===== config.mk =====
export PLATFORM = asap7
export DESIGN_NAME = psum_accumulator
export DESIGN_NICKNAME = d
export VERILOG_FILES = /design/src/rtl/psum_accumulator.sv
export SDC_FILE = /design/constraint.sdc
export NUM_CORES = 1
export LEC_CHECK = 0
export BUFFER_PORTS_ARGS = -buffer_cell BUFx2_ASAP7_75t_R
export CORE_MARGIN = 2
export CORE_UTILIZATION = 55
export CORNER = BC
export CTS_BUF_LIST = BUFx8_ASAP7_75t_R
export DETAILED_ROUTE_END_ITERATION = 10
export PLACE_DENSITY = 0.77
export REMOVE_ABC_BUFFERS = 1
export SLEW_MARGIN = 20
export SYNTH_ARGS = -nofsm -noshare
export SYNTH_HDL_FRONTEND = slang
export SYNTH_SLANG_ARGS = --single-unit

===== constraint.sdc =====
# times in ps, capacitances in fF
create_clock -name clk -period 599 [get_ports clk]
set_input_delay 119.8 -clock clk [delete_from_list [all_inputs] [get_ports clk]]
set_output_delay 119.8 -clock clk [all_outputs]
set_load 1 [all_outputs]

===== src/rtl/psum_accumulator.sv =====
// Sums NUM_TERMS adder-tree partial sums into a saturating ACC_W result; result registered one edge after the final beat.
// in_ready drops combinationally while a result is held (out_valid && !out_ready) or clear is asserted.
module psum_accumulator #(
  parameter int IN_W      = 16,
  parameter int ACC_W     = 24,
  parameter int NUM_TERMS = 4
) (
  input  logic             clk,
  input  logic             reset,
  input  logic             clear,
  input  logic             in_valid,
  output logic             in_ready,
  input  logic [IN_W-1:0]  in_data,
  output logic             out_valid,
  input  logic             out_ready,
  output logic [ACC_W-1:0] out_data,
  output logic             out_sat
);

  localparam int CNT_W = (NUM_TERMS > 1) ? $clog2(NUM_TERMS) : 1;
  localparam logic [CNT_W-1:0] LAST = CNT_W'(NUM_TERMS - 1);

  logic [ACC_W-1:0] acc;
  logic [CNT_W-1:0] cnt;
  logic             sat_pend;

  logic [ACC_W:0]   sum;
  logic             ovf;
  logic [ACC_W-1:0] sum_clamp;
  logic             accept;
  logic             last_beat;

  // One extra bit catches the carry out; any carry means the result is pinned at all-ones.
  always_comb begin
    sum       = {1'b0, acc} + (ACC_W + 1)'(in_data);
    ovf       = sum[ACC_W];
    sum_clamp = ovf ? {ACC_W{1'b1}} : sum[ACC_W-1:0];
  end

  // Holding a result, clearing or in reset all block the tree; in_valid never feeds back here.
  assign in_ready  = reset && !clear && (!out_valid || out_ready);
  assign accept    = in_valid && in_ready;
  assign last_beat = (cnt == LAST);

  always_ff @(posedge clk or negedge reset) begin
    if (!reset) begin
      acc       <= '0;
      cnt       <= '0;
      sat_pend  <= 1'b0;
      out_valid <= 1'b0;
      out_data  <= '0;
      out_sat   <= 1'b0;
    end else begin
      if (clear) begin
        acc      <= '0;
        cnt      <= '0;
        sat_pend <= 1'b0;
      end else if (accept) begin
        if (last_beat) begin
          acc      <= '0;
          cnt      <= '0;
          sat_pend <= 1'b0;
          out_data <= sum_clamp;
          out_sat  <= sat_pend | ovf;
        end else begin
          acc      <= sum_clamp;
          cnt      <= cnt + 1'b1;
          sat_pend <= sat_pend | ovf;
        end
      end

      // A completing beat wins over a drain, so back-to-back results leave no bubble.
      if (accept && last_beat)
        out_valid <= 1'b1;
      else if (out_ready)
        out_valid <= 1'b0;
    end
  end

endmodule


==> metrics.csv, run 1 <==
stage,metric,value,unit
detailed_routing,drt drc,0,
setup_path,reg-to-reg startpoint,acc[0],
logic_synthesis,Syn Area/Cell,0.138,um^2
pwr,PD cells,4510,mW/mm^2
setup_path,Crit. Startpoint,in_data[0],
detailed_routing,Via Count,4246,
clock_tree,Worst-path clk slew,16,ps
clock_tree,total CTS buffers,5,
die,die area,206,um^2
setup_path,Worst setup SP type,primary input,
setup_path,crit-path max FO,13,
clock_tree,H-Tree Depth,2,
die,Initial Utilization,0.575,
die,Die Ht,14.4,um
final_layout,final cell count without fillers,590,
setup_path,FF-to-FF setup slack,274,ps
timing,final hold vios,0,
logic_synthesis,Commonest cells post-synth,"INVx1 (54), DFFASRHQNx1 (53), OA21x2 (31)",
global_route,first-pass GRT wire length,1970,um
detailed_routing,Pre-Repair DR Iteration Count,4,
pwr,VDD IR max,2.00,mV
timing,setup violators final,0,
placed_design,number of instances in the placed design,582,
setup_path,crit path DAT,376,ps
global_route,vias in the first global route,3969,
timing,"Slew Viols, Final",0,
final_layout,n_diodes,0,
timing,max frequency,2.84,GHz
final_layout,nets@finish,537,
detailed_routing,routed vias/inst,7.20,
clock_tree,"Clk Latency, worst-skew pair",39,ps
logic_synthesis,Gate Count Post-Synth,426,
clock_tree,clock buffer depth,2,
clock_tree,# resized after CTS,0,
detailed_routing,M4 wire len,110,um
detailed_routing,Post-DRT Antenna Nets,0,
logic_synthesis,Synth warnings,1,
setup_path,CP Capture Type,flop,
final_layout,"Core Util, Final",0.646,
pwr,Leak Pwr,38.2,nW
logic_synthesis,Synth area leaders,"DFFASRHQNx1 (34%), XNOR2x2 (7.1%), OA21x2 (5.4%)",
setup_path,reg2reg end,out_data[17],
timing,Worst-Margin Slew,195,ps
die,I/O pins,48,
run,max_cap viols,0,
detailed_routing,DRT Wirelength,1230,um
logic_synthesis,"flops & latches, synth",53,
global_route,largest net degree at the start of global routing,54,
final_layout,Area Overhead vs Synth,12.4,%
final_layout,share of cells above drive strength 1,0.378,
clock_tree,Root Driver,BUFx8,
timing,Tmin final,352,ps
die,standard-cell row count,37,
logic_synthesis,most frequent cell after synthesis,INVx1,
timing,Relative slew margins,0.392,
worst_hold_path,worst hold path type,reg -> reg,
timing,RSZ-0062 raised after global routing,false,
setup_path,reg2reg path depth,11,
global_route,M3 usage,0.152,
global_route,GRT Max-Usage Layer,M2,
placed_design,Buffers on Ports,47,
clock_tree,CTS tree,built,
setup_path,crit path kind,in -> reg,
pwr,"Power, Total",299,uW
timing,"Period Utilization, post-route",0.588,
detailed_routing,WL M2,431,um
logic_synthesis,Yosys top cell by area,DFFASRHQNx1,
placed_design,RePlAce Congestion,0.616,
global_route,M2 GRT Util,0.154,
setup_path,Worst Setup EP,out_data[19],
logic_synthesis,top_reg_cell synth,DFFASRHQNx1,
logic_synthesis,Unique masters post-synth,46,
die,Die X,14.4,um
setup_path,Critical Path RT,623,ps
outcome,status,"finished, final reports clean",
logic_synthesis,Post-synth ARST share,1.00,
timing,clock skew,3.29,ps
logic_synthesis,"Cell Area, Synth",58.9,um^2
final_layout,fill count,562,
clock_tree,Post-CTS Setup Inserts,0,
global_route,GRT overflow,0,
global_route,M4 Track Usage GR,0.0194,
logic_synthesis,area share of the largest cell type after synthesis,0.341,
placed_design,DP Wirelength,934,um
die,Core Footprint,102,um^2
detailed_routing,routed len/inst,2.08,um
clock_tree,# hold bufs at CTS,0,
clock_tree,Sink Count,53,
detailed_routing,wire length on M3,646,um
timing,post-route setup TNS,0,ps
detailed_routing,DRT iter0 DRCs,84,
global_route,GRT Total Usage,0.0713,
logic_synthesis,post-synthesis sequential area ratio,0.341,
-- layer usage --
layer,vias up,share of wire
M6,0,0
M2,2351,0.35
M1,1611,-
M4,34,0.090
M5,0,0.033
M3,250,0.53
M7,-,0
-- power breakdown --
group          internal (mW)  switching (mW)  total [mW]
clock network         0.0410          0.0476      0.0886
logic                 0.0524          0.0529       0.105
registers             0.0986         0.00635       0.105
-- cells in the final DEF, fill, tap and decap left out, types with 12 or more instances in the layout --
master       count
OA21x2          31
XNOR2x2         26
DFFASRHQNx1     53
AND2x2          26
OA211x2         12
AOI21x1         14
AO21x1          27
AND3x1          14
BUFx2           47
NOR2x1          14
TIEHIx1         53
OR3x1           14
INVx1           54
-- worst min-delay path by stage --
stage	from	endpoint	slack (ps)	cells after the start
2_1_floorplan	out_data[19]	out_data[19]	37	1
3_3_place_gp	out_data[23]	out_data[23]	38	1
3_5_place_dp	out_data[20]	out_data[20]	39	1
4_1_cts	out_data[21]	out_data[21]	39	1
5_1_grt	out_data[21]	out_data[21]	40	1
6_report	out_data[21]	out_data[21]	39	1
-- worst max-delay path, stage by stage --
cell	delay, ps
BUFx2	13
NAND2x1	10
FAx1	25
OR2x2	21
AO221x1	22
AND4x1	26
OA211x2	20
OR3x1	35
NAND2x2	35
AND2x2	32
AOI22x1	12
-- cell type report --
class                   instances  area [um^2]  area share
clock buffers                   5        0.875      0.0132
clock inverters                 3        0.248     0.00374
inverters                      56         2.48      0.0374
multi-input cells             298         34.5       0.521
flip-flops and latches         53         20.1       0.303
well taps                      74         2.16      0.0326
tie cells                      53         2.32      0.0350
repair buffers                 48         3.51      0.0531
-- state kept, by name, summed over array words and instances, names as in the netlist --
name	flops
out_data	24
out_valid	1
sat_pend	1
cnt	2
out_sat	1
acc	24
-- metrics by stage --
stage / setup WS [ps] / instance area [um^2] / hold WS, ps
6_report: 247 / 66.2 / 39.1
3_3_place_gp: 211 / 65.1 / 38.2
5_1_grt: 237 / 66.2 / 40.3
4_1_cts: 247 / 66.2 / 39.2
3_5_place_dp: 205 / 65.1 / 39.0
2_1_floorplan: 243 / 59.4 / 37.2
-- cell families after synthesis --
kind of cell    share of synthesized area
other cells                      0.000742
compound gates                      0.309
simple gates                        0.162
fa+ha+maj                         0.00792
flops                               0.341
buf+inv                            0.0723
xor+xnor                            0.107
Power figures use the tool's default switching activity.
==> run 2, diff against run 1 <==
==> constraint.sdc (replaced) <==
# times in ps, capacitances in fF
create_clock -name clk -period 325 [get_ports clk]
set_input_delay 65 -clock clk [delete_from_list [all_inputs] [get_ports clk]]
set_output_delay 65 -clock clk [all_outputs]
set_load 1 [all_outputs]
==> run 2 against run 1 <==
Net effect: first-iteration DRC count is 75% higher; non-clock buffer count is 11 higher; sequential cell count stayed put; register-to-register slack worse by 250 ps; final area is 2.0% higher; routed wire length is 1.9% higher; sequential power is 84% higher; clock-buffer cell count stayed put; clock skew is 0.42 ps higher; global-route usage is 0.090 points higher; hold slack worse by 7.5 ps; critical endpoint is now acc[10].
==> metrics.csv, run 2 (synthesis results as in run 1) <==
stage,metric,value,unit
detailed_routing,Pre-Repair DR Iteration Count,4,
global_route,first-pass GRT wire length,2010,um
global_route,M3 usage,0.152,
timing,Tmin final,296,ps
global_route,GRT Total Usage,0.0722,
final_layout,fill count,570,
clock_tree,"Clk Latency, worst-skew pair",40,ps
global_route,largest net degree at the start of global routing,54,
setup_path,crit-path max FO,24,
final_layout,share of cells above drive strength 1,0.391,
die,Die X,14.4,um
setup_path,Critical-path top delay cell,DFFASRHQNx1,
setup_path,reg-to-reg startpoint,acc[0],
detailed_routing,DRT iter0 DRCs,147,
timing,Final Worst Setup Slack,29.0,ps
worst_hold_path,Worst Hold End,out_valid,
clock_tree,Root Driver,BUFx8,
detailed_routing,Via Count,4353,
global_route,vias in the first global route,4028,
placed_design,DP Wirelength,974,um
final_layout,final cell count without fillers,601,
setup_path,crit path kind,reg -> reg,
clock_tree,Post-CTS Setup Inserts,0,
timing,post-route setup TNS,0,ps
timing,Worst-Margin Slew,129,ps
detailed_routing,routed len/inst,2.08,um
detailed_routing,Post-DRT Antenna Nets,0,
die,Initial Utilization,0.575,
global_route,GRT Max-Usage Layer,M2,
detailed_routing,drt drc,0,
timing,RSZ-0062 raised after global routing,false,
setup_path,crit-path cells,INVx1 > NAND2x1 > FAx1 > OR2x2 > AO221x1 > AND4x1 > OA211x2 > OR3x1 > AND2x4 > OA21x2 > AO21x2,
pwr,"Power, Total",567,uW
detailed_routing,DRT Wirelength,1250,um
setup_path,Critical Path RT,351,ps
timing,"Period Utilization, post-route",0.911,
outcome,status,"finished, final reports clean",
setup_path,crit path DAT,322,ps
die,die area,206,um^2
worst_hold_path,WHS Path Cells,2,
clock_tree,total CTS buffers,5,
pwr,Leak Pwr,39.8,nW
timing,"Slew Viols, Final",0,
die,I/O pins,48,
die,Core Footprint,102,um^2
run,max_cap viols,0,
clock_tree,# hold bufs at CTS,0,
final_layout,"Core Util, Final",0.659,
placed_design,Placement Setup Slack,9.29,ps
global_route,GRT overflow,0,
placed_design,number of instances in the placed design,593,
detailed_routing,routed vias/inst,7.24,
global_route,M2 GRT Util,0.163,
pwr,PD cells,8390,mW/mm^2
clock_tree,Sink Count,53,
worst_hold_path,worst hold path type,in -> reg,
pwr,VDD IR max,3.73,mV
final_layout,"commonest cells after routing, fill and taps aside","INVx1 (54), DFFASRHQNx1 (53), TIEHIx1 (53)",
timing,clock skew,3.71,ps
final_layout,nets@finish,548,
setup_path,critical path's largest stage delay,46,ps
setup_path,Worst setup SP type,flop,
clock_tree,# resized after CTS,0,
timing,setup violators final,0,
final_layout,n_diodes,0,
placed_design,Buffers on Ports,47,
worst_hold_path,Hold Crit Start,out_ready,
clock_tree,clock buffer depth,2,
timing,Relative slew margins,0.598,
final_layout,"commonest non-fill, non-tap cell in the layout",INVx1,
final_layout,Largest regs,"acc: 24 flops, out_data: 24 flops, cnt: 2 flops",
timing,final hold vios,0,
die,standard-cell row count,37,
global_route,M4 Track Usage GR,0.0162,
setup_path,reg2reg path depth,11,
timing,max frequency,3.38,GHz
setup_path,reg2reg end,acc[10],
clock_tree,H-Tree Depth,2,
setup_path,FF-to-FF setup slack,29,ps
die,Die Ht,14.4,um
placed_design,RePlAce Congestion,0.599,
clock_tree,CTS tree,built,
final_layout,Area Overhead vs Synth,14.6,%
setup_path,CP Capture Type,flop,
clock_tree,Worst-path clk slew,17,ps
## run 2: changes by cell type in the layout (fill, tap and decap cells not counted)
cell / previous run / this run
CKINVDCx6p67: 0 / 1
INVx2: 3 / 2
BUFx6f: 0 / 1
INVx4: 1 / 0
BUFx3: 1 / 11
INVx5: 1 / 2
## run 2: worst max path at each step
| stage | startpoint | endpoint | depth (start not counted) |
|---|---|---|---|
| 2_1_floorplan | in_data[0] | out_data[17] | 10 |
| 3_3_place_gp | in_data[0] | acc[1] | 11 |
| 3_5_place_dp | in_data[0] | acc[1] | 11 |
| 4_1_cts | acc[0] | acc[12] | 11 |
| 5_1_grt | acc[0] | acc[10] | 11 |
| 6_report | acc[0] | acc[10] | 11 |
## run 2: final cells by class
type                            count  area [um^2]  share of cell area
Clock buffer                        5        0.875              0.0130
Tie cell                           53         2.32              0.0343
Sequential cell                    53         20.1               0.297
Clock inverter                      3        0.554             0.00820
Tap cell                           74         2.16              0.0320
Timing Repair Buffer               59         4.53              0.0671
Multi-Input combinational cell    298         34.5               0.511
Inverter                           56         2.48              0.0367
## run 2: through the flow
step / hold WS, ps / area [um^2]
4_1_cts: 31.3 / 67.5
2_1_floorplan: 37.2 / 59.4
6_report: 31.6 / 67.5
3_3_place_gp: 38.3 / 66.1
5_1_grt: 30.8 / 67.5
3_5_place_dp: 38.6 / 66.1
## run 2: layer usage
metal | part of all wire | wire (um)
M4 | 0.084 | 105
M3 | 0.52 | 646
M6 | 0 | 0
M7 | 0 | 0
M2 | 0.37 | 464
M5 | 0.029 | 36
## run 2: worst max-delay path: cells and delay by family, from the launching register on
family	cells	cell delay, ps
compound gates	4	77
fa+ha+maj	1	25
flops	1	46
buf+inv	1	13
simple gates	5	117
## run 2: where the power goes
group | internal [mW] | switching, mW | total, mW
Clock | 0.0791 | 0.0971 | 0.176
Combinational | 0.0988 | 0.0981 | 0.197
Sequential | 0.182 | 0.0119 | 0.193
Total | 0.359 | 0.207 | 0.567
==> run 3, diff against run 2 <==
--- a/config.mk
+++ b/config.mk
@@ -12,7 +12,6 @@
 export CTS_BUF_LIST = BUFx8_ASAP7_75t_R
 export DETAILED_ROUTE_END_ITERATION = 10
 export PLACE_DENSITY = 0.77
-export REMOVE_ABC_BUFFERS = 1
 export SLEW_MARGIN = 20
 export SYNTH_ARGS = -nofsm -noshare
 export SYNTH_HDL_FRONTEND = slang
==> run 3 against run 2 <==
Net effect: sequential power about the same; setup slack got worse by 20 ps; clock skew fell by 0.56 ps; final area fell by 0.63%; global-route usage increased by 0.11 points; sequential share of layout area increased by 0.19 points; cell count shrank 0.50%; hold slack better by 0.13 ps; highest routed layer unchanged; fmax down 6.2%.
==> metrics.csv, run 3 (synthesis results as in run 1) <==
stage,metric,value,unit
outcome,status,"finished, final reports clean",
setup_path,crit-path max FO,24,
pwr,PD cells,8420,mW/mm^2
final_layout,nets@finish,545,
setup_path,reg-to-reg startpoint,acc[0],
setup_path,Worst setup SP type,flop,
final_layout,share of cells above drive strength 1,0.387,
global_route,vias in the first global route,4052,
clock_tree,# resized after CTS,0,
final_layout,Largest regs,"acc: 24 flops, out_data: 24 flops, cnt: 2 flops",
setup_path,CP Capture Type,flop,
setup_path,reg2reg end,acc[1],
placed_design,DP Wirelength,978,um
clock_tree,"Clk Latency, worst-skew pair",39,ps
worst_hold_path,worst hold path type,in -> reg,
detailed_routing,routed len/inst,2.10,um
setup_path,reg2reg path depth,11,
timing,Final Worst Setup Slack,9.41,ps
clock_tree,H-Tree Depth,2,
worst_hold_path,Hold Crit Start,out_ready,
global_route,largest net degree at the start of global routing,54,
die,Initial Utilization,0.575,
setup_path,Critical-path top delay cell,DFFASRHQNx1,
final_layout,fill count,572,
setup_path,buffers plus inverters on the worst setup path,1,
pwr,"Power, Total",565,uW
die,Core Footprint,102,um^2
timing,final hold vios,0,
setup_path,crit path DAT,349,ps
clock_tree,Sink Count,53,
timing,"Slew Viols, Final",0,
clock_tree,Root Driver,BUFx8,
placed_design,Buffers on Ports,47,
worst_hold_path,WHS Path Cells,2,
timing,post-route setup TNS,0,ps
detailed_routing,drt drc,0,
timing,RSZ-0062 raised after global routing,false,
timing,max frequency,3.17,GHz
final_layout,multi-input logic area,34.5,um^2
final_layout,"commonest cells after routing, fill and taps aside","INVx1 (54), DFFASRHQNx1 (53), TIEHIx1 (53)",
setup_path,crit-path cells,INVx1 > NAND2x1 > FAx1 > OR2x2 > AO221x1 > AND4x1 > OA211x2 > OR3x1 > AND2x4 > OA21x2 > AO21x2,
global_route,GRT Total Usage,0.0734,
clock_tree,# hold bufs at CTS,0,
timing,Tmin final,316,ps
detailed_routing,Via Count,4354,
worst_hold_path,Worst Hold End,out_valid,
global_route,first-pass GRT wire length,2010,um
timing,"Period Utilization, post-route",0.971,
detailed_routing,DRT Wirelength,1250,um
setup_path,critical path's largest stage delay,51,ps
final_layout,n_diodes,0,
final_layout,"commonest non-fill, non-tap cell in the layout",INVx1,
die,Die X,14.4,um
timing,Worst-Margin Slew,119,ps
die,die area,206,um^2
timing,setup violators final,0,
clock_tree,total CTS buffers,5,
detailed_routing,Pre-Repair DR Iteration Count,4,
die,I/O pins,48,
run,max_cap viols,0,
setup_path,crit-path leading delay family,simple AND/OR/NAND/NOR gates,
global_route,GRT overflow,0,
setup_path,FF-to-FF setup slack,9,ps
detailed_routing,Post-DRT Antenna Nets,0,
detailed_routing,routed vias/inst,7.28,
pwr,Leak Pwr,39.7,nW
timing,Relative slew margins,0.627,
timing,Min Hold Slack,31.7,ps
pwr,VDD IR max,3.43,mV
placed_design,RePlAce Congestion,0.584,
timing,clock skew,3.15,ps
setup_path,crit path kind,reg -> reg,
setup_path,Critical Path RT,359,ps
die,Die Ht,14.4,um
clock_tree,clock buffer depth,2,
clock_tree,Post-CTS Setup Inserts,0,
clock_tree,Worst-path clk slew,15,ps
die,standard-cell row count,37,
placed_design,Placement Setup Slack,2.77,ps
clock_tree,CTS tree,built,
detailed_routing,DRT iter0 DRCs,83,
final_layout,Area Overhead vs Synth,13.9,%
final_layout,Register Area,20.1,um^2
==> run 3: changes by cell type in the layout (fill, tap and decap cells not counted), sizes merged <==
cell / delta
BUF: -2
CKINVDC: -1
==> run 3: report_power, final <==
part | total, mW | internal [mW] | switching (mW) | leakage, nW
clock | 0.174 | 0.0874 | 0.0871 | 1.03
combinational | 0.197 | 0.0974 | 0.0994 | 32.9
sequential | 0.194 | 0.182 | 0.0120 | 5.76
==> run 3: per-layer routing <==
layer,global-route usage,up-vias,routed length (um)
M4,0.0194,41,135
M6,0,0,0
M5,0.0193,0,35
M3,0.158,295,651
M1,-,1626,-
M7,0,-,0
M2,0.157,2392,431
==> run 3: stage by stage <==
step | cell area, um^2 | instances | util
after detailed placement | 65.9 | 590 | 0.643
after floorplan | 61.2 | 478 | -
after CTS | 67.1 | 598 | 0.655
final | 67.1 | 598 | 0.655
after global placement | 65.9 | 590 | 0.643
after global routing | 67.1 | 598 | 0.655
==> run 3: final cells by class <==
| class | count | area share |
|---|---|---|
| timing repair buffer | 56 | 0.0645 |
| clock inverter | 2 | 0.00239 |
| sequential | 53 | 0.299 |
| clock buffer | 6 | 0.0156 |
| multi-input combinational | 298 | 0.514 |
| inverter | 56 | 0.0369 |
| tap | 74 | 0.0322 |
| tie | 53 | 0.0345 |
==> run 3: worst max-delay path by stage <==
stage                     startpoint      to  slack [ps]  depth (start not counted)
after global routing          acc[0]  acc[6]           2                         11
final                         acc[0]  acc[1]           9                         11
after global placement    in_data[0]  acc[1]           8                         11
after floorplan           in_data[0]  acc[1]          36                         12
after CTS                     acc[0]  acc[1]          15                         11
after detailed placement  in_data[0]  acc[1]           3                         11
